<file path="config.mk">
export PLATFORM = ihp-sg13g2
export DESIGN_NAME = ahb_apb_bridge_arbiter
export DESIGN_NICKNAME = d
export VERILOG_FILES = /design/src/rtl/ahb_arb_pkg.sv /design/src/rtl/ahb_arb_beat_counter.sv /design/src/rtl/ahb_apb_bridge_arbiter.sv
export SDC_FILE = /design/constraint.sdc
export NUM_CORES = 1
export LEC_CHECK = 0
export BUFFER_PORTS_ARGS = -buffer_cell sg13g2_buf_2
export CAP_MARGIN = 5
export CORE_AREA = 17 17 80 83
export DETAILED_ROUTE_END_ITERATION = 16
export DIE_AREA = 0 0 97 100
export PLACE_DENSITY = 0.68
export SYNTH_ARGS = -nofsm -noshare
export SYNTH_HDL_FRONTEND = slang
export SYNTH_SLANG_ARGS = --single-unit
</file>
<file path="constraint.sdc">
create_clock -name HCLK -period 2.7 [get_ports HCLK]
set_input_delay 0.27 -clock HCLK [delete_from_list [all_inputs] [get_ports HCLK]]
set_output_delay 0.27 -clock HCLK [all_outputs]
set_load 0.05 [all_outputs]
</file>
<file path="src/rtl/ahb_arb_pkg.sv">
// Shared types and helpers for the AHB bridge arbiter.
// Holds HTRANS/HBURST encodings and the fixed-burst beat count lookup.
package ahb_arb_pkg;

    localparam int CNT_W = 4;

    typedef enum logic [1:0] {
        IDLE   = 2'd0,
        BUSY   = 2'd1,
        NONSEQ = 2'd2,
        SEQ    = 2'd3
    } htrans_e;

    typedef enum logic [2:0] {
        SINGLE = 3'd0,
        INCR   = 3'd1,
        WRAP4  = 3'd2,
        INCR4  = 3'd3,
        WRAP8  = 3'd4,
        INCR8  = 3'd5,
        WRAP16 = 3'd6,
        INCR16 = 3'd7
    } hburst_e;

    // Beats still to come after the NONSEQ of a fixed-length burst.
    function automatic logic [CNT_W-1:0] burst_beats(hburst_e b);
        logic [CNT_W-1:0] n;
        n = '0;
        case (b)
            WRAP4,  INCR4:  n = CNT_W'(3);
            WRAP8,  INCR8:  n = CNT_W'(7);
            WRAP16, INCR16: n = CNT_W'(15);
            default:        n = '0;
        endcase
        return n;
    endfunction

endpackage

</file>
<file path="src/rtl/ahb_arb_beat_counter.sv">
// Remaining-beat tracker for fixed-length AHB bursts.
// Flags the last beat so the arbiter never splits a burst.
module ahb_arb_beat_counter
    import ahb_arb_pkg::*;
(
    input  logic       HCLK,
    input  logic       HRESETn,
    input  logic [1:0] HTRANS,
    input  logic [2:0] HBURST,
    input  logic       HREADY,
    output logic       last_beat,
    output logic       in_burst
);

    logic [CNT_W-1:0] cnt;
    logic [CNT_W-1:0] cnt_nxt;

    // Load on NONSEQ, count down on SEQ, hold on BUSY, clear on IDLE.
    always_comb begin
        cnt_nxt = cnt;
        if (HREADY) begin
            case (htrans_e'(HTRANS))
                IDLE:    cnt_nxt = '0;
                NONSEQ:  cnt_nxt = burst_beats(hburst_e'(HBURST));
                SEQ: begin
                    if (cnt != '0) begin
                        cnt_nxt = cnt - CNT_W'(1);
                    end
                end
                default: cnt_nxt = cnt;
            endcase
        end
    end

    // Counter register.
    always_ff @(posedge HCLK or negedge HRESETn) begin
        if (!HRESETn) begin
            cnt <= '0;
        end else begin
            cnt <= cnt_nxt;
        end
    end

    assign last_beat = (cnt == CNT_W'(1));
    assign in_burst  = (cnt != '0);

endmodule

</file>
<file path="src/rtl/ahb_apb_bridge_arbiter.sv">
// AHB2 request/grant arbiter in front of the AHB-to-APB bridge slave port.
// Define ARB_ROUND_ROBIN_EN for round robin; default is fixed priority.
module ahb_apb_bridge_arbiter
    import ahb_arb_pkg::*;
#(
    parameter int NUM_MASTERS = 4,
    parameter int MASTER_W    = $clog2(NUM_MASTERS)
) (
    input  logic                   HCLK,
    input  logic                   HRESETn,
    input  logic [NUM_MASTERS-1:0] HBUSREQ,
    input  logic [NUM_MASTERS-1:0] HLOCK,
    input  logic [1:0]             HTRANS,
    input  logic [2:0]             HBURST,
    input  logic                   HREADY,
    output logic [NUM_MASTERS-1:0] HGRANT,
    output logic [MASTER_W-1:0]    HMASTER,
    output logic [MASTER_W-1:0]    HMASTER_D,
    output logic                   HMASTLOCK
);

    logic [NUM_MASTERS-1:0] hgrant_q;
    logic [MASTER_W-1:0]    hmaster_q;
    logic [MASTER_W-1:0]    hmaster_d_q;
    logic                   hmastlock_q;
    logic [MASTER_W-1:0]    grant_idx;
    logic [MASTER_W-1:0]    sel;
    logic                   last_beat;
    logic                   in_burst;
    logic                   is_idle;
    logic                   is_nonseq;
    logic                   is_seq;
    logic                   is_single;
    logic                   ap;

    ahb_arb_beat_counter u_beat (
        .HCLK      (HCLK),
        .HRESETn   (HRESETn),
        .HTRANS    (HTRANS),
        .HBURST    (HBURST),
        .HREADY    (HREADY),
        .last_beat (last_beat),
        .in_burst  (in_burst)
    );

    assign is_idle   = (htrans_e'(HTRANS) == IDLE);
    assign is_nonseq = (htrans_e'(HTRANS) == NONSEQ);
    assign is_seq    = (htrans_e'(HTRANS) == SEQ);
    assign is_single = (hburst_e'(HBURST) == SINGLE);

    // Arbitration point: bus free to change hands on the next edge.
    // A SEQ outside a fixed burst is undefined-length INCR: never an AP.
    assign ap = HREADY && !HLOCK[hmaster_q] &&
                (is_idle ||
                 (is_nonseq && is_single) ||
                 (is_seq && in_burst && last_beat) ||
                 (!HBUSREQ[hmaster_q] && (is_idle || is_nonseq)));

    // Encode the one-hot grant into an index.
    always_comb begin
        grant_idx = '0;
        for (int i = 0; i < NUM_MASTERS; i++) begin
            if (hgrant_q[i]) begin
                grant_idx = MASTER_W'(i);
            end
        end
    end

`ifdef ARB_ROUND_ROBIN_EN
    logic [MASTER_W-1:0] rr_ptr;
    logic                found;

    // Round robin: search starts just after the last granted index.
    always_comb begin
        sel   = '0;
        found = 1'b0;
        for (int i = 1; i <= NUM_MASTERS; i++) begin
            if (!found && HBUSREQ[(int'(rr_ptr) + i) % NUM_MASTERS]) begin
                sel   = MASTER_W'((int'(rr_ptr) + i) % NUM_MASTERS);
                found = 1'b1;
            end
        end
    end

    // Remember the winner of every AP that grants a requester.
    always_ff @(posedge HCLK or negedge HRESETn) begin
        if (!HRESETn) begin
            rr_ptr <= '0;
        end else if (ap && (|HBUSREQ)) begin
            rr_ptr <= sel;
        end
    end
`else
    // Fixed priority: lowest requesting index wins.
    always_comb begin
        sel = '0;
        for (int i = NUM_MASTERS - 1; i >= 0; i--) begin
            if (HBUSREQ[i]) begin
                sel = MASTER_W'(i);
            end
        end
    end
`endif

    // Grant moves only at an AP; park on master 0 when nobody asks.
    always_ff @(posedge HCLK or negedge HRESETn) begin
        if (!HRESETn) begin
            hgrant_q <= NUM_MASTERS'(1);
        end else if (ap) begin
            if (|HBUSREQ) begin
                hgrant_q <= NUM_MASTERS'(1) << sel;
            end else begin
                hgrant_q <= NUM_MASTERS'(1);
            end
        end
    end

    // Address- and data-phase ownership advance with HREADY.
    always_ff @(posedge HCLK or negedge HRESETn) begin
        if (!HRESETn) begin
            hmaster_q   <= '0;
            hmaster_d_q <= '0;
            hmastlock_q <= 1'b0;
        end else if (HREADY) begin
            hmaster_q   <= grant_idx;
            hmaster_d_q <= hmaster_q;
            hmastlock_q <= HLOCK[grant_idx];
        end
    end

    assign HGRANT    = hgrant_q;
    assign HMASTER   = hmaster_q;
    assign HMASTER_D = hmaster_d_q;
    assign HMASTLOCK = hmastlock_q;

endmodule

</file>
<file path="ihp-sg13g2_excerpts/config.mk">
# Excerpt of ihp-sg13g2/config.mk
# The design's config.mk overrides what is set with ?=.
export DONT_USE_CELLS += \
sg13g2_lgcp_1 \
sg13g2_sighold \
sg13g2_slgcp_1 \
sg13g2_dfrbp_2
export CORE_MARGIN ?= 17.5
export PLACE_DENSITY ?= 0.65
export MIN_ROUTING_LAYER    ?= Metal2
export MAX_ROUTING_LAYER    ?= Metal5
</file>
<file path="ihp-sg13g2_excerpts/tech.lef">
# Excerpt of ihp-sg13g2/lef/sg13g2_tech.lef
LAYER Metal2
  TYPE ROUTING ;
  DIRECTION VERTICAL ;
  PITCH 0.48 ;
  WIDTH 0.20 ;
END Metal2
LAYER Metal3
  TYPE ROUTING ;
  DIRECTION HORIZONTAL ;
  PITCH 0.42 ;
  WIDTH 0.20 ;
END Metal3
LAYER Metal4
  TYPE ROUTING ;
  DIRECTION VERTICAL ;
  PITCH 0.48 ;
  WIDTH 0.20 ;
END Metal4
LAYER Metal5
  TYPE ROUTING ;
  DIRECTION HORIZONTAL ;
  PITCH 0.42 ;
  WIDTH 0.20 ;
END Metal5
# Excerpt of ihp-sg13g2/lef/sg13g2_stdcell.lef
SITE CoreSite
  CLASS CORE ;
  SIZE 0.48 BY 3.78 ;
END CoreSite
</file>
<file path="ihp-sg13g2_excerpts/setRC.tcl">
# Excerpt of ihp-sg13g2/setRC.tcl
# Resistance in kohm and capacitance in pF, per um of wire. Final timing uses extracted values instead.
set_layer_rc -layer Metal2 -resistance 2.53519E-03 -capacitance 1.69121E-04
set_layer_rc -layer Metal3 -resistance 1.54329E-03 -capacitance 1.82832E-04
set_layer_rc -layer Metal4 -resistance 6.31424E-04 -capacitance 1.66454E-04
set_layer_rc -layer Metal5 -resistance 6.84051E-04 -capacitance 8.57431E-05
set_wire_rc -signal -resistance 2.07259E-03 -capacitance 1.73072E-04
set_wire_rc -clock -resistance 2.48603E-03 -capacitance 1.44812E-04
</file>
<file path="ihp-sg13g2_excerpts/cells.lib">
/* Excerpt of the cell library that the flow read, with its values unchanged. Cells: for some kinds
   of gate, the type with the most total area after synthesis of run 1. It also covers part of the
   worst setup path after layout of run 1. Delay tables are given for some arcs of that path, cut to
   the rows and columns near its slews and loads. Where several tables fit an arc's edges, the
   slowest sets its delay; tables that set no delay on this path are left out. Other cells,
   attributes and tables are omitted. */
/* ihp-sg13g2/lib/sg13g2_stdcell_typ_1p20V_25C.lib */
library (sg13g2_stdcell_typ_1p20V_25C) {
  delay_model : table_lookup;
  capacitive_load_unit (1,pf);
  leakage_power_unit : "1pW";
  time_unit : "1ns";
  voltage_unit : "1V";
  nom_temperature : 25;
  nom_voltage : 1.2;
  operating_conditions (sg13g2_stdcell_typ_1p20V_25C) {
    process : 1;
    temperature : 25;
    voltage : 1.2;
  }
  lu_table_template (TIMING_DELAY_7x7ds1) {
    variable_1 : input_net_transition;
    variable_2 : total_output_net_capacitance;
  }
  cell (sg13g2_a221oi_1) {
    area : 14.5152;
    pin (Y) {
      direction : "output";
      function : "!((A1*A2)+(B1*B2)+C1)";
      max_capacitance : 0.3;
      timing () {
        related_pin : "A1";
        timing_sense : negative_unate;
        timing_type : combinational;
        when : "(A2 * B1 * !B2 * !C1)";
        cell_rise (TIMING_DELAY_7x7ds1) {
          index_1 ("0.0186, 0.0966");
          index_2 ("0.001, 0.0234");
          values ( \
            "0.10679, 0.30735", \
            "0.135137, 0.3378" \
          );
        }
      }
    }
    pin (A1) {
      direction : "input";
      capacitance : 0.00296655;
    }
    pin (A2) {
      direction : "input";
      capacitance : 0.00300247;
    }
    pin (B1) {
      direction : "input";
      capacitance : 0.00292453;
    }
    pin (B2) {
      direction : "input";
      capacitance : 0.00302059;
    }
    pin (C1) {
      direction : "input";
      capacitance : 0.0028559;
    }
  }
  cell (sg13g2_dfrbpq_1) {
    area : 48.9888;
    cell_leakage_power : 510.516;
    pin (Q) {
      direction : "output";
      function : "IQ";
      max_capacitance : 0.3;
      timing () {
        related_pin : "CLK";
        timing_sense : non_unate;
        timing_type : rising_edge;
        cell_rise (TIMING_DELAY_7x7ds1) {
          index_1 ("0.0186, 0.0966");
          index_2 ("0.0234, 0.039, 0.0648");
          values ( \
            "0.221556, 0.264872, 0.336742", \
            "0.259702, 0.303134, 0.374646" \
          );
        }
      }
    }
    pin (CLK) {
      direction : "input";
      capacitance : 0.00276968;
    }
    pin (D) {
      direction : "input";
      capacitance : 0.00141962;
    }
    pin (RESET_B) {
      direction : "input";
      capacitance : 0.00508666;
    }
    ff (IQ,IQN) {
      clear : "RESET_B'";
      clocked_on : "CLK";
      next_state : "D";
    }
  }
  cell (sg13g2_mux2_1) {
    area : 18.144;
    cell_leakage_power : 246.339;
    pin (X) {
      direction : "output";
      function : "(!S*A0)+(S*A1)";
      max_capacitance : 0.3;
      timing () {
        related_pin : "S";
        timing_sense : negative_unate;
        timing_type : combinational;
        when : "(A0 * !A1)";
        cell_fall (TIMING_DELAY_7x7ds1) {
          index_1 ("0.0186, 0.0966, 0.174, 0.3294, 0.6408");
          index_2 ("0.001, 0.0234, 0.039");
          values ( \
            "0.138607, 0.204684, 0.240811", \
            "0.171992, 0.237997, 0.274246", \
            "0.193266, 0.259153, 0.295551", \
            "0.223782, 0.289763, 0.326061", \
            "0.268417, 0.334422, 0.370815" \
          );
        }
      }
    }
    pin (A0) {
      direction : "input";
      capacitance : 0.00278055;
    }
    pin (A1) {
      direction : "input";
      capacitance : 0.00288461;
    }
    pin (S) {
      direction : "input";
      capacitance : 0.00505031;
    }
  }
  cell (sg13g2_o21ai_1) {
    area : 9.072;
    cell_leakage_power : 126.64;
    pin (Y) {
      direction : "output";
      function : "!((A1+A2)*B1)";
      max_capacitance : 0.3;
    }
    pin (A1) {
      direction : "input";
      capacitance : 0.00337155;
    }
    pin (A2) {
      direction : "input";
      capacitance : 0.0033406;
    }
    pin (B1) {
      direction : "input";
      capacitance : 0.00320963;
    }
  }
  cell (sg13g2_or3_1) {
    area : 12.7008;
    pin (X) {
      direction : "output";
      function : "(A+B+C)";
      max_capacitance : 0.3;
      timing () {
        related_pin : "C";
        timing_sense : positive_unate;
        timing_type : combinational;
        cell_fall (TIMING_DELAY_7x7ds1) {
          index_1 ("0.0186, 0.0966, 0.174");
          index_2 ("0.001, 0.0234");
          values ( \
            "0.11264, 0.18736", \
            "0.141305, 0.216676", \
            "0.164365, 0.241043" \
          );
        }
      }
    }
    pin (A) {
      direction : "input";
      capacitance : 0.00259423;
    }
    pin (B) {
      direction : "input";
      capacitance : 0.00252763;
    }
    pin (C) {
      direction : "input";
      capacitance : 0.00240308;
    }
  }
}
</file>
; The excerpt's cells in the synthesized netlist of run 1
[synth_cell_usage]
columns = cell, count, area_um2
row1 = dfrbpq_1, 13, 636.9
row2 = mux2_1, 8, 145.2
row3 = o21ai_1, 13, 117.9
row4 = a221oi_1, 2, 29.0
row5 = or3_1, 2, 25.4
row6 = other types (16), 48, 437.3
row7 = total, 86, 1391.6

; Worst setup path after layout of run 1, arc by arc
; With extracted wires. A load is pins plus wire; the timer also models wire resistance, so a delay can differ from the table's value at that load.
[layout_launch]
kind = register to register
launch_clk_at_ns = 0.1633
[layout_path_arcs]
columns = cell, pins, edges, wire_delay_in_ns, in_slew_ns, fanout, load_pF, cell_delay_ns, out_arrival_ns
row1 = dfrbpq_1, CLK -> Q, rise -> rise, 0.0000, 0.0648, 7, 0.0373, 0.2824, 0.4456
row2 = mux2_1, S -> X, rise -> fall, 0.0006, 0.1563, 1, 0.0084, 0.2101, 0.6564
row3 = or3_1, C -> X, fall -> fall, 0.0001, 0.0488, 1, 0.0035, 0.1321, 0.7886
row4 = a221oi_1, A1 -> Y, fall -> rise, 0.0000, 0.0353, 4, 0.0233, 0.3132, 1.1017
row5 = mux2_1, S -> X, rise -> fall, 0.0002, 0.3445, 1, 0.0020, 0.2289, 1.3308
[layout_capture]
arrival_time_ns = 1.3308
required_time_ns = 2.7573
slack_ns = 1.4264

==> results.md, run 1 <==
* DRC Markers at 0
* Routed WL per cell at 24.6 microns
* DR vias/cell at 6.28
* Fillers at 248
* CTS tree: done
* Post-route setup TNS at 0 ns
* Area leader, netlist: dfrbpq_1
* Antenna violations before repair at 0
* CP Data Arrival Time at ~1.3 ns
* Final antenna diode count at 0
* Post-synth top cells: dfrbpq_1, o21ai_1, inv_1
* Root Driver: buf_2
* Hold endpoint: u_beat.cnt[3]
* Placed cell area at approximately 1600 sq um
* CORE AREA at 3770 sq um
* Mean Syn Cell Area at 16.2 sq um
* Max Clk Rate at between 700 and 800 MHz
* Ys flop type: dfrbpq_1
* Sequential area share after synthesis at 0.458
* GR Overflow Total at 0
* Gr usage total at 0.0429
* Crit path max fanout at 7
* FF/Latch Area at 637 sq um
* Syn nets at a little over 100
* Setup crit end kind: flop
* Post-CTS Resized at 0
* FF-to-FF setup slack at 1.43 ns
* Tapcell count at 0
* Worst Hold Class: in -> reg
* Die area at 9700 sq um
* Status: finished clean
* Pwr dens at 435 nW/um^2
* Layout cell share with drive strength beyond 1 at 0.243
* Cell depth of the worst hold path at 3
* Largest net degree at the start of global routing at 9
* Worst R2R Path Depth at 4
* Vias at 722
* Clock slew at reported path FFs at around 0.07 ns
* GP Congestion at ~0.52
* Die width at 97 microns
* P_leak at 0.137 uW
* Max VDD drop at ~0.0024 V
* Fin area at between 1500 and 2000 sq um
* Layout Skew at 0.00674 ns
* Synth top area cells: dfrbpq_1, mux2_1, o21ai_1
* Initial core utilization at 0.369
* Max clock buf depth at 2
* Area occupied by multi-input gates at 693 sq um
* Die Height at ~100 microns
* Clock Sinks at 13
* Syn-to-layout area delta at 18.5%
* Crit path from: HMASTER[1]
* Reg2reg end: HGRANT[3]
* Drt initial violations at 26
* Min-Delay Startpoint: HBURST[1]
* Post-CTS Setup Repair Bufs at 0
* Final Max Tran Viols at 0
* Clock Latency Late Sink at roughly 0.17 ns
* Post-synth cell types at 21
* Startpoint Class: flop
* H-tree Lvls at 1
* Drt pass-1 iters at 4
* Mapped Area at about 1400 sq um
* Num CTS Buffers at 3
* Relative slew margins at 0.863
* Vias in the first global route at roughly 740
* Max_cap viols at 0
* Final Hold Viols at 0
* Post-CTS Hold Buffers at 0
* Routed Antenna Nets at 0
* #FFs+latches synth at 13
* Final Cycle Share at 0.472
* Routed wire length at 2830 microns
* Final setup fails at 0
* First-pass GRT wire length at 4460 microns
* Post-layout min period at 1.27 ns
* Boundary Pins at 25
* Unrepaired setup endpoints after global routing: no
* CP Class: reg -> reg
* Yosys warning count at 1
* Port bufs at 24
* Row count at 16
* WP data required at 2.76 ns
* Post-synth top area share at 0.458
* Post-Syn Instances at 86
* Max-fanout violation count at 0
* Worst Tran Pin Value at 0.345 ns
* Reg2reg start: HMASTER[1]
* Final HPWL from detailed placement at between 2000 and 2500 microns
* Final nets at 132
[layer usage]
layer   global-route usage  wire length [microns]
Metal3              0.0634                   1220
Metal4                   0                     21
Metal5                   0                      0
Metal2               0.116                   1590
[registers in the layout (all words and copies together), names as in the netlist]
signal / count
u_beat.cnt: 4
HMASTER_D: 2
HMASTER: 2
HMASTLOCK: 1
HGRANT: 4
[power by group]
group	internal, uW	switching [uW]
sequential	348	46.2
combinational	108	154
clock	23.4	36.6
[stage by stage]
step / hold slack [ns] / power, uW / worst slack, ns / instances / utilization
3_3_place_gp: 0.308 / 662 / 1.46 / 111 / 0.428
3_5_place_dp: 0.309 / 666 / 1.43 / 111 / 0.428
6_report: 0.300 / 717 / 1.43 / 115 / 0.437
5_1_grt: 0.289 / 753 / 1.32 / 115 / 0.437
2_1_floorplan: 0.289 / 581 / 1.36 / 86 / -
4_1_cts: 0.289 / 723 / 1.42 / 115 / 0.437
[area by class of cell]
class / instances / area share
clock inverters: 1 / 0.00330
flip-flops and latches: 13 / 0.386
repair buffers: 26 / 0.141
clock buffers: 3 / 0.0165
multi-input cells: 62 / 0.420
inverters: 10 / 0.0330
[cell families after synthesis]
kind of cell           share of synthesized area
AO/OA/AOI/OAI                              0.151
flip-flops                                 0.458
AND/OR/NAND/NOR                            0.201
multiplexers                               0.146
buffers and inverters                     0.0443
[cells in the final DEF (no fill, tap or decap), types with 3 or more instances in the layout]
cell,count
nand2_1,4
nor3_1,4
nand2b_1,3
nor2_1,6
nor4_1,3
mux2_1,8
o21ai_1,13
a21oi_1,7
dfrbpq_1,13
buf_2,27
inv_1,11
[worst max path at each step]
| stage | endpoint | slack, ns | depth (start not counted) |
|---|---|---|---|
| 3_3_place_gp | HGRANT[3] | 1.46 | 5 |
| 4_1_cts | HGRANT[3] | 1.42 | 4 |
| 5_1_grt | HGRANT[3] | 1.32 | 4 |
| 3_5_place_dp | HGRANT[0] | 1.43 | 4 |
| 6_report | HGRANT[3] | 1.43 | 4 |
| 2_1_floorplan | HGRANT[3] | 1.36 | 4 |
[critical path: stages, from the launching register on]
cell	delay, ns
dfrbpq_1	0.28
mux2_1	0.21
or3_1	0.13
a221oi_1	0.31
mux2_1	0.23
Power figures use the tool's default switching activity.
==> run 2, diff against run 1 <==
--- a/config.mk
+++ b/config.mk
@@ -5,12 +5,13 @@
 export SDC_FILE = /design/constraint.sdc
 export NUM_CORES = 1
 export LEC_CHECK = 0
+export ABC_AREA = 1
 export BUFFER_PORTS_ARGS = -buffer_cell sg13g2_buf_2
 export CAP_MARGIN = 5
 export CORE_AREA = 17 17 80 83
 export DETAILED_ROUTE_END_ITERATION = 16
 export DIE_AREA = 0 0 97 100
-export PLACE_DENSITY = 0.68
+export PLACE_DENSITY = 0.7
 export SYNTH_ARGS = -nofsm -noshare
 export SYNTH_HDL_FRONTEND = slang
 export SYNTH_SLANG_ARGS = --single-unit
==> constraint.sdc (replaced) <==
create_clock -name HCLK -period 1.3 [get_ports HCLK]
set_input_delay 0.13 -clock HCLK [delete_from_list [all_inputs] [get_ports HCLK]]
set_output_delay 0.13 -clock HCLK [all_outputs]
set_load 0.05 [all_outputs]
==> run 2 against run 1 <==
  * Fmax grew 34%
  * Cell count grew 22%
  * Via count grew 7.9%
  * Largest power group unchanged
  * Register-to-register slack lost 1.1 ns
  * Sequential cell count is the same
  * Power grew 84%
  * Highest routed layer unchanged
  * Routed wire length grew 0.88%
  * Critical endpoint is now HGRANT[1]
==> results.md, run 2 <==
* Unrepaired setup endpoints after global routing: no
* Mean Syn Cell Area at 13.1 sq um (-19%)
* Area leader, netlist: dfrbpq_1
* Vias in the first global route at 788 (+6.1%)
* Wl on Metal2 at 1640 microns (+3.0%)
* Syn-to-layout area delta at 16.6%
* Relative slew margins at 0.924 (+0.0617)
* Max_cap viols at 0 (unchanged)
* Vias at 779 (+7.9%)
* Cell depth of the worst hold path at 3 (unchanged)
* Routed Antenna Nets at 0 (unchanged)
* Drt pass-1 iters at 4 (unchanged)
* Post-CTS Resized at 0 (unchanged)
* First-pass GRT wire length at 4680 microns (+4.8%)
* Crit path max fanout at 6 (-1)
* Most common cell in the synthesized netlist: nand2_1
* GR Overflow Total at 0 (unchanged)
* Max-fanout violation count at 0 (unchanged)
* Clock Latency Late Sink at 0.18 ns (about the same)
* Logic pwr share at 0.335 (-0.031)
* FF-to-FF setup slack at 0.35 ns (-1.08 ns)
* Ys flop type: dfrbpq_1
* Int Pwr at 869 uW (+81%)
* Sequential Power Share at 0.567 (+0.017)
* Post-CTS Hold Buffers at 0 (unchanged)
* Root Driver: buf_2
* Wire length on Metal3 at 1190 microns (-2.5%)
* H-tree Lvls at 1 (unchanged)
* Setup crit end kind: flop
* Largest net degree at the start of global routing at 9 (unchanged)
* Die Height at 100 microns (unchanged)
* Pwr dens at 778 nW/um^2 (+79%)
* Fin area at 1690 sq um (+2.6%)
* Net switching power at 447 uW (+89%)
* Tapcell count at 0 (unchanged)
* Max Clk Rate at 1050 MHz (+34%)
* GP Congestion at 0.516 (about the same)
* Die area at 9700 sq um (unchanged)
* Layout Skew at 0.00772 ns (+0.000983 ns)
* Gr usage total at 0.0449 (+0.00201)
* Max VDD drop at 0.00790 V (+230%)
* Boundary Pins at 25 (unchanged)
* Crit path from: HMASTER[0]
* Row count at 16 (unchanged)
* CTS tree: done
* Final setup fails at 0 (unchanged)
* DRC Markers at 0 (unchanged)
* Post-synth top area share at 0.439 (-0.0189)
* Synth top area cells: dfrbpq_1, nand2_1, o21ai_1
* Drt initial violations at 50 (+92%)
* Switching share of power at 0.340 (+0.00901)
* CP Class: reg -> reg
* Final antenna diode count at 0 (unchanged)
* Most frequent cells in the layout: buf_2, nand2_1, inv_1
* Worst Hold Class: in -> reg
* Reg2reg end: HGRANT[1]
* Final Hold Viols at 0 (unchanged)
* Post-CTS Setup Repair Bufs at 0 (unchanged)
* Syn nets at 127 (+25%)
* Final HPWL from detailed placement at 2390 microns (+6.0%)
* Antenna violations before repair at 0 (unchanged)
* Final nets at 157 (+19%)
* Most common cell after layout, fill and taps aside: buf_2
* DR vias/cell at 5.56 (-11%)
* Clock Sinks at 13 (unchanged)
* Post-synth top cells: nand2_1, inv_1, dfrbpq_1, nor2_1, o21ai_1
* Status: finished clean
* Worst Tran Pin Value at 0.190 ns (-0.155 ns)
* Layout cell share with drive strength beyond 1 at 0.243 (-0.000621)
* Clk pwr share at 0.098 (+0.014)
* CP Data Arrival Time at 1.03 ns (-0.30 ns)
* WP data required at 1.38 ns (-1.38 ns)
* Num CTS Buffers at 3 (unchanged)
* Reg2reg start: HMASTER[0]
* Routed WL per cell at 20.4 microns (-17%)
* CORE AREA at 3770 sq um (unchanged)
* Mapped Area at 1450 sq um (+4.3%)
* Post-layout min period at 0.952 ns (-0.322 ns)
* Min-Delay Startpoint: HREADY
* Hold endpoint: HMASTER_D[1]
* Yosys warning count at 1 (unchanged)
* Post-synth cell types at 18 (-14%)
* Worst R2R Path Depth at 7 (+3)
* Sequential area share after synthesis at 0.439 (-0.0189)
* Final Max Tran Viols at 0 (unchanged)
* Placed cell area at 1660 sq um (+2.7%)
* Startpoint Class: flop
* Max clock buf depth at 2 (unchanged)
* Post-route setup TNS at 0 ns (unchanged)
* Final core occ at 0.449 (+0.0115)
* Port bufs at 24 (unchanged)
* Post-Syn Instances at 111 (+29%)
* Routed wire length at 2860 microns (+0.88%)
* Initial core utilization at 0.385 (+0.0159)
* #FFs+latches synth at 13 (unchanged)
* Metal4 wire len at 29 microns (+38%)
* P_leak at 0.133 uW (-2.3%)
* Die width at 97 microns (unchanged)
* Final Cycle Share at 0.732 (+0.260)
* Clock slew at reported path FFs at 0.07 ns (about the same)
==> run 2: worst max path at each step <==
stage,end,slack [ns],cells past startpoint
after floorplan,HGRANT[3],0.30,7
after global placement,HGRANT[0],0.43,7
after detailed placement,HGRANT[0],0.36,7
after CTS,HGRANT[1],0.34,7
after global routing,HGRANT[1],0.25,7
final,HGRANT[1],0.35,7
==> run 2: metal layers <==
metal | track usage | part of all wire | up-vias
Metal5 | 0 | 0 | -
Metal4 | 0 | 0.010 | 0
Metal1 | - | - | 429
Metal3 | 0.0680 | 0.42 | 9
Metal2 | 0.119 | 0.57 | 341
==> run 2: cell families after synthesis <==
family	after synthesis	share of synthesized area
xor+xnor	1	0.0100
flops	13	0.439
simple gates	57	0.323
compound gates	23	0.149
buf+inv	17	0.0800
==> run 2: layout make-up <==
| cell class | instances | area, sq um |
|---|---|---|
| Multi-Input combinational cell | 81 | 699 |
| Sequential cell | 13 | 637 |
| Fill cell | 255 | 2080 |
| Inverter | 16 | 92.5 |
| Timing Repair Buffer | 26 | 232 |
| Clock buffer | 3 | 27.2 |
| Clock inverter | 1 | 5.44 |
==> run 2: critical path: stages, from the launching register on <==
cell	delay [ns]
dfrbpq_1	0.28
inv_4	0.06
o21ai_1	0.08
a21oi_1	0.06
nor3_2	0.16
nand2_2	0.11
nand2_1	0.05
nand2_1	0.04
==> run 2: per-stage QoR <==
step | power (uW) | worst slack, ns | std cells | hold slack, ns
final | 1320 | 0.349 | 140 | 0.154
after floorplan | 1060 | 0.296 | 111 | 0.227
after global routing | 1390 | 0.253 | 140 | 0.176
after global placement | 1190 | 0.426 | 136 | 0.279
after CTS | 1330 | 0.343 | 140 | 0.145
after detailed placement | 1200 | 0.356 | 136 | 0.282
==> run 2: power groups by stage <==
stage,combinational [uW],clock [uW],sequential [uW]
2_1_floorplan,207,0,855
3_3_place_gp,434,0,753
3_5_place_dp,443,0,758
4_1_cts,443,134,748
5_1_grt,483,146,761
6_report,441,129,746
==> run 3, diff against run 2 <==
--- a/config.mk
+++ b/config.mk
@@ -11,7 +11,7 @@
 export CORE_AREA = 17 17 80 83
 export DETAILED_ROUTE_END_ITERATION = 16
 export DIE_AREA = 0 0 97 100
-export PLACE_DENSITY = 0.7
+export PLACE_DENSITY = 0.72
 export SYNTH_ARGS = -nofsm -noshare
 export SYNTH_HDL_FRONTEND = slang
 export SYNTH_SLANG_ARGS = --single-unit
==> constraint.sdc (replaced) <==
create_clock -name HCLK -period 0.85 [get_ports HCLK]
set_input_delay 0.085 -clock HCLK [delete_from_list [all_inputs] [get_ports HCLK]]
set_output_delay 0.085 -clock HCLK [all_outputs]
set_load 0.05 [all_outputs]
==> run 3 against run 2 <==
  * Die area stayed put
  * Non-clock buffer count is 10 higher
  * Worst setup slack worse by 0.39 ns
  * The run now ends with negative setup slack unresolved
  * Critical endpoint unchanged
  * Cell count is 7.1% higher
  * Critical path depth stayed put
  * Utilization is 3.1 points higher
  * Clock skew is 0.0024 ns lower
==> results.md, run 3 (same netlist as run 2, synthesis figures left out) <==
* Max VDD drop at 0.00664 V (-16%)
* CORE AREA at 3770 sq um (unchanged)
* Routed Antenna Nets at 0 (unchanged)
* Setup crit end kind: flop
* Vias at 837 (+7.4%)
* Drt initial violations at 38 (-24%)
* Most frequent cells in the layout: buf_2, nand2_1, inv_1, o21ai_1, nor2_1
* CP Class: reg -> reg
* Failing checks: negative setup slack
* Worst R2R Path Depth at 7 (unchanged)
* Startpoint Class: flop
* DRC Markers at 0 (unchanged)
* Max_cap viols at 0 (unchanged)
* Largest net degree at the start of global routing at 9 (unchanged)
* Hold endpoint: HMASTER_D[1]
* Clock Latency Late Sink at 0.17 ns (about the same)
* Most common cell after layout, fill and taps aside: buf_2
* Routed wire length at 2950 microns (+3.3%)
* Worst Hold Class: in -> reg
* Relative slew margins at 0.919 (-0.00498)
* Max Clk Rate at 1120 MHz (+6.8%)
* Root Driver: buf_2
* Antenna violations before repair at 0 (unchanged)
* Final antenna diode count at 0 (unchanged)
* Max-fanout violation count at 0 (unchanged)
* GP Congestion at 0.495 (-4.1%)
* Worst Tran Pin Value at 0.202 ns (+0.0125 ns)
* First-pass GRT wire length at 4450 microns (-4.9%)
* Wl on Metal2 at 1590 microns (-2.6%)
* P_leak at 0.130 uW (-2.5%)
* Reg2reg start: HMASTER[0]
* Unrepaired setup endpoints after global routing: yes
* Crit path max fanout at 6 (unchanged)
* Final core occ at 0.479 (+0.0308)
* Die width at 97 microns (unchanged)
* Fin area at 1810 sq um (+6.9%)
* Final Max Tran Viols at 0 (unchanged)
* CP Data Arrival Time at 0.96 ns (-0.07 ns)
* Row count at 16 (unchanged)
* Status: finished with violations
* Fin worst setup slack at -0.0412 ns (-0.390 ns)
* Syn-to-layout area delta at 24.6%
* Cell depth of the worst hold path at 2 (-1)
* Placed cell area at 1690 sq um (+1.6%)
* Final nets at 167 (+6.4%)
* CTS tree: done
* Min-Delay Startpoint: HREADY
* DR vias/cell at 5.58 (+0.28%)
* CP max stage cell: dfrbpq_2
* Final HPWL from detailed placement at 2310 microns (-3.4%)
* Die Height at 100 microns (unchanged)
* Layout cell share with drive strength beyond 1 at 0.320 (+0.0771)
* Max clock buf depth at 2 (unchanged)
* Num CTS Buffers at 3 (unchanged)
* Layout Skew at 0.00535 ns (-0.00237 ns)
* Post-CTS Hold Buffers at 0 (unchanged)
* Routed WL per cell at 19.7 microns (-3.6%)
* FF-to-FF setup slack at -0.04 ns (-0.39 ns)
* Post-Place Setup Slack at -0.0193 ns (-0.375 ns)
* Boundary Pins at 25 (unchanged)
* Critical Path Most Common Cell: nand2_1
* Port bufs at 24 (unchanged)
* Final setup fails at 4 (+4)
* Tapcell count at 0 (unchanged)
* Initial core utilization at 0.385 (unchanged)
* Metal4 wire len at 163 microns (+460%)
* Gr usage total at 0.0427 (-0.00223)
* Slowest stage delay, CP at 0.24 ns (-0.04 ns)
* Post-layout min period at 0.891 ns (-0.0603 ns)
* Reg2reg end: HGRANT[1]
* WP data required at 0.92 ns (-0.46 ns)
* Post-route setup TNS at -0.134 ns (-0.134 ns)
* Clock slew at reported path FFs at 0.07 ns (about the same)
* Final Hold Viols at 0 (unchanged)
* Die area at 9700 sq um (unchanged)
* Final Cycle Share at 1.05 (+0.317)
* GR Overflow Total at 0 (unchanged)
* H-tree Lvls at 1 (unchanged)
* Pwr dens at 1160 nW/um^2 (+50%)
* Wire length on Metal3 at 1190 microns (+0.17%)
* Vias in the first global route at 819 (+3.9%)
* Crit path from: HMASTER[0]
* Clock Sinks at 13 (unchanged)
* Worst-path cell chain: inv_4 > o21ai_1 > a21oi_1 > nor3_2 > nand2_2 > nand2_1 > nand2_1
* Drt pass-1 iters at 4 (unchanged)
## run 3: metal layers
| metal | vias up | track usage | part of all wire |
|---|---|---|---|
| Metal4 | 0 | 0.00160 | 0.055 |
| Metal3 | 26 | 0.0619 | 0.40 |
| Metal2 | 363 | 0.116 | 0.54 |
| Metal1 | 448 | - | - |
| Metal5 | - | 0 | 0 |
## run 3: final cells by class
| type | count | area (sq um) |
|---|---|---|
| fillers | 238 | 1970 |
| clock inverters | 1 | 5.44 |
| multi-input cells | 81 | 720 |
| inverters | 16 | 96.2 |
| clock buffers | 3 | 27.2 |
| repair buffers | 36 | 312 |
| flip-flops and latches | 13 | 648 |
## run 3: worst max-delay path, delay by kind of cell (launching register included)
family / cells / cell delay [ns]
DFF: 1 / 0.24
AOI/OAI and AO/OA: 2 / 0.13
and+or+nand+nor: 4 / 0.36
buffers and inverters: 1 / 0.05
## run 3: power breakdown
part	switching [uW]	internal, uW
Clock	121	74.4
Sequential	97.0	1060
Combinational	494	259
## run 3: stage by stage
stage | std cells | hold WS (ns) | power [uW]
after floorplan | 111 | 0.182 | 1630
after global placement | 139 | 0.254 | 1840
after detailed placement | 139 | 0.262 | 1850
after CTS | 145 | 0.0739 | 2050
after global routing | 150 | 0.0684 | 2230
final | 150 | 0.0803 | 2100
## run 3: worst max-delay path by stage
stage	end	slack (ns)
after floorplan	HGRANT[3]	-0.04
after global placement	HGRANT[3]	0.02
after detailed placement	HGRANT[1]	-0.02
after CTS	HGRANT[1]	-0.03
after global routing	HGRANT[1]	-0.16
final	HGRANT[1]	-0.04
## run 3: what timing repair did
item / CTS / global route
hold endpoints to repair: 0 / 0
setup buffers: 2 / 5
pin swaps: 0 / 4
endpoints found under the setup margin: 4 / 8
gates resized for setup: 0 / 12
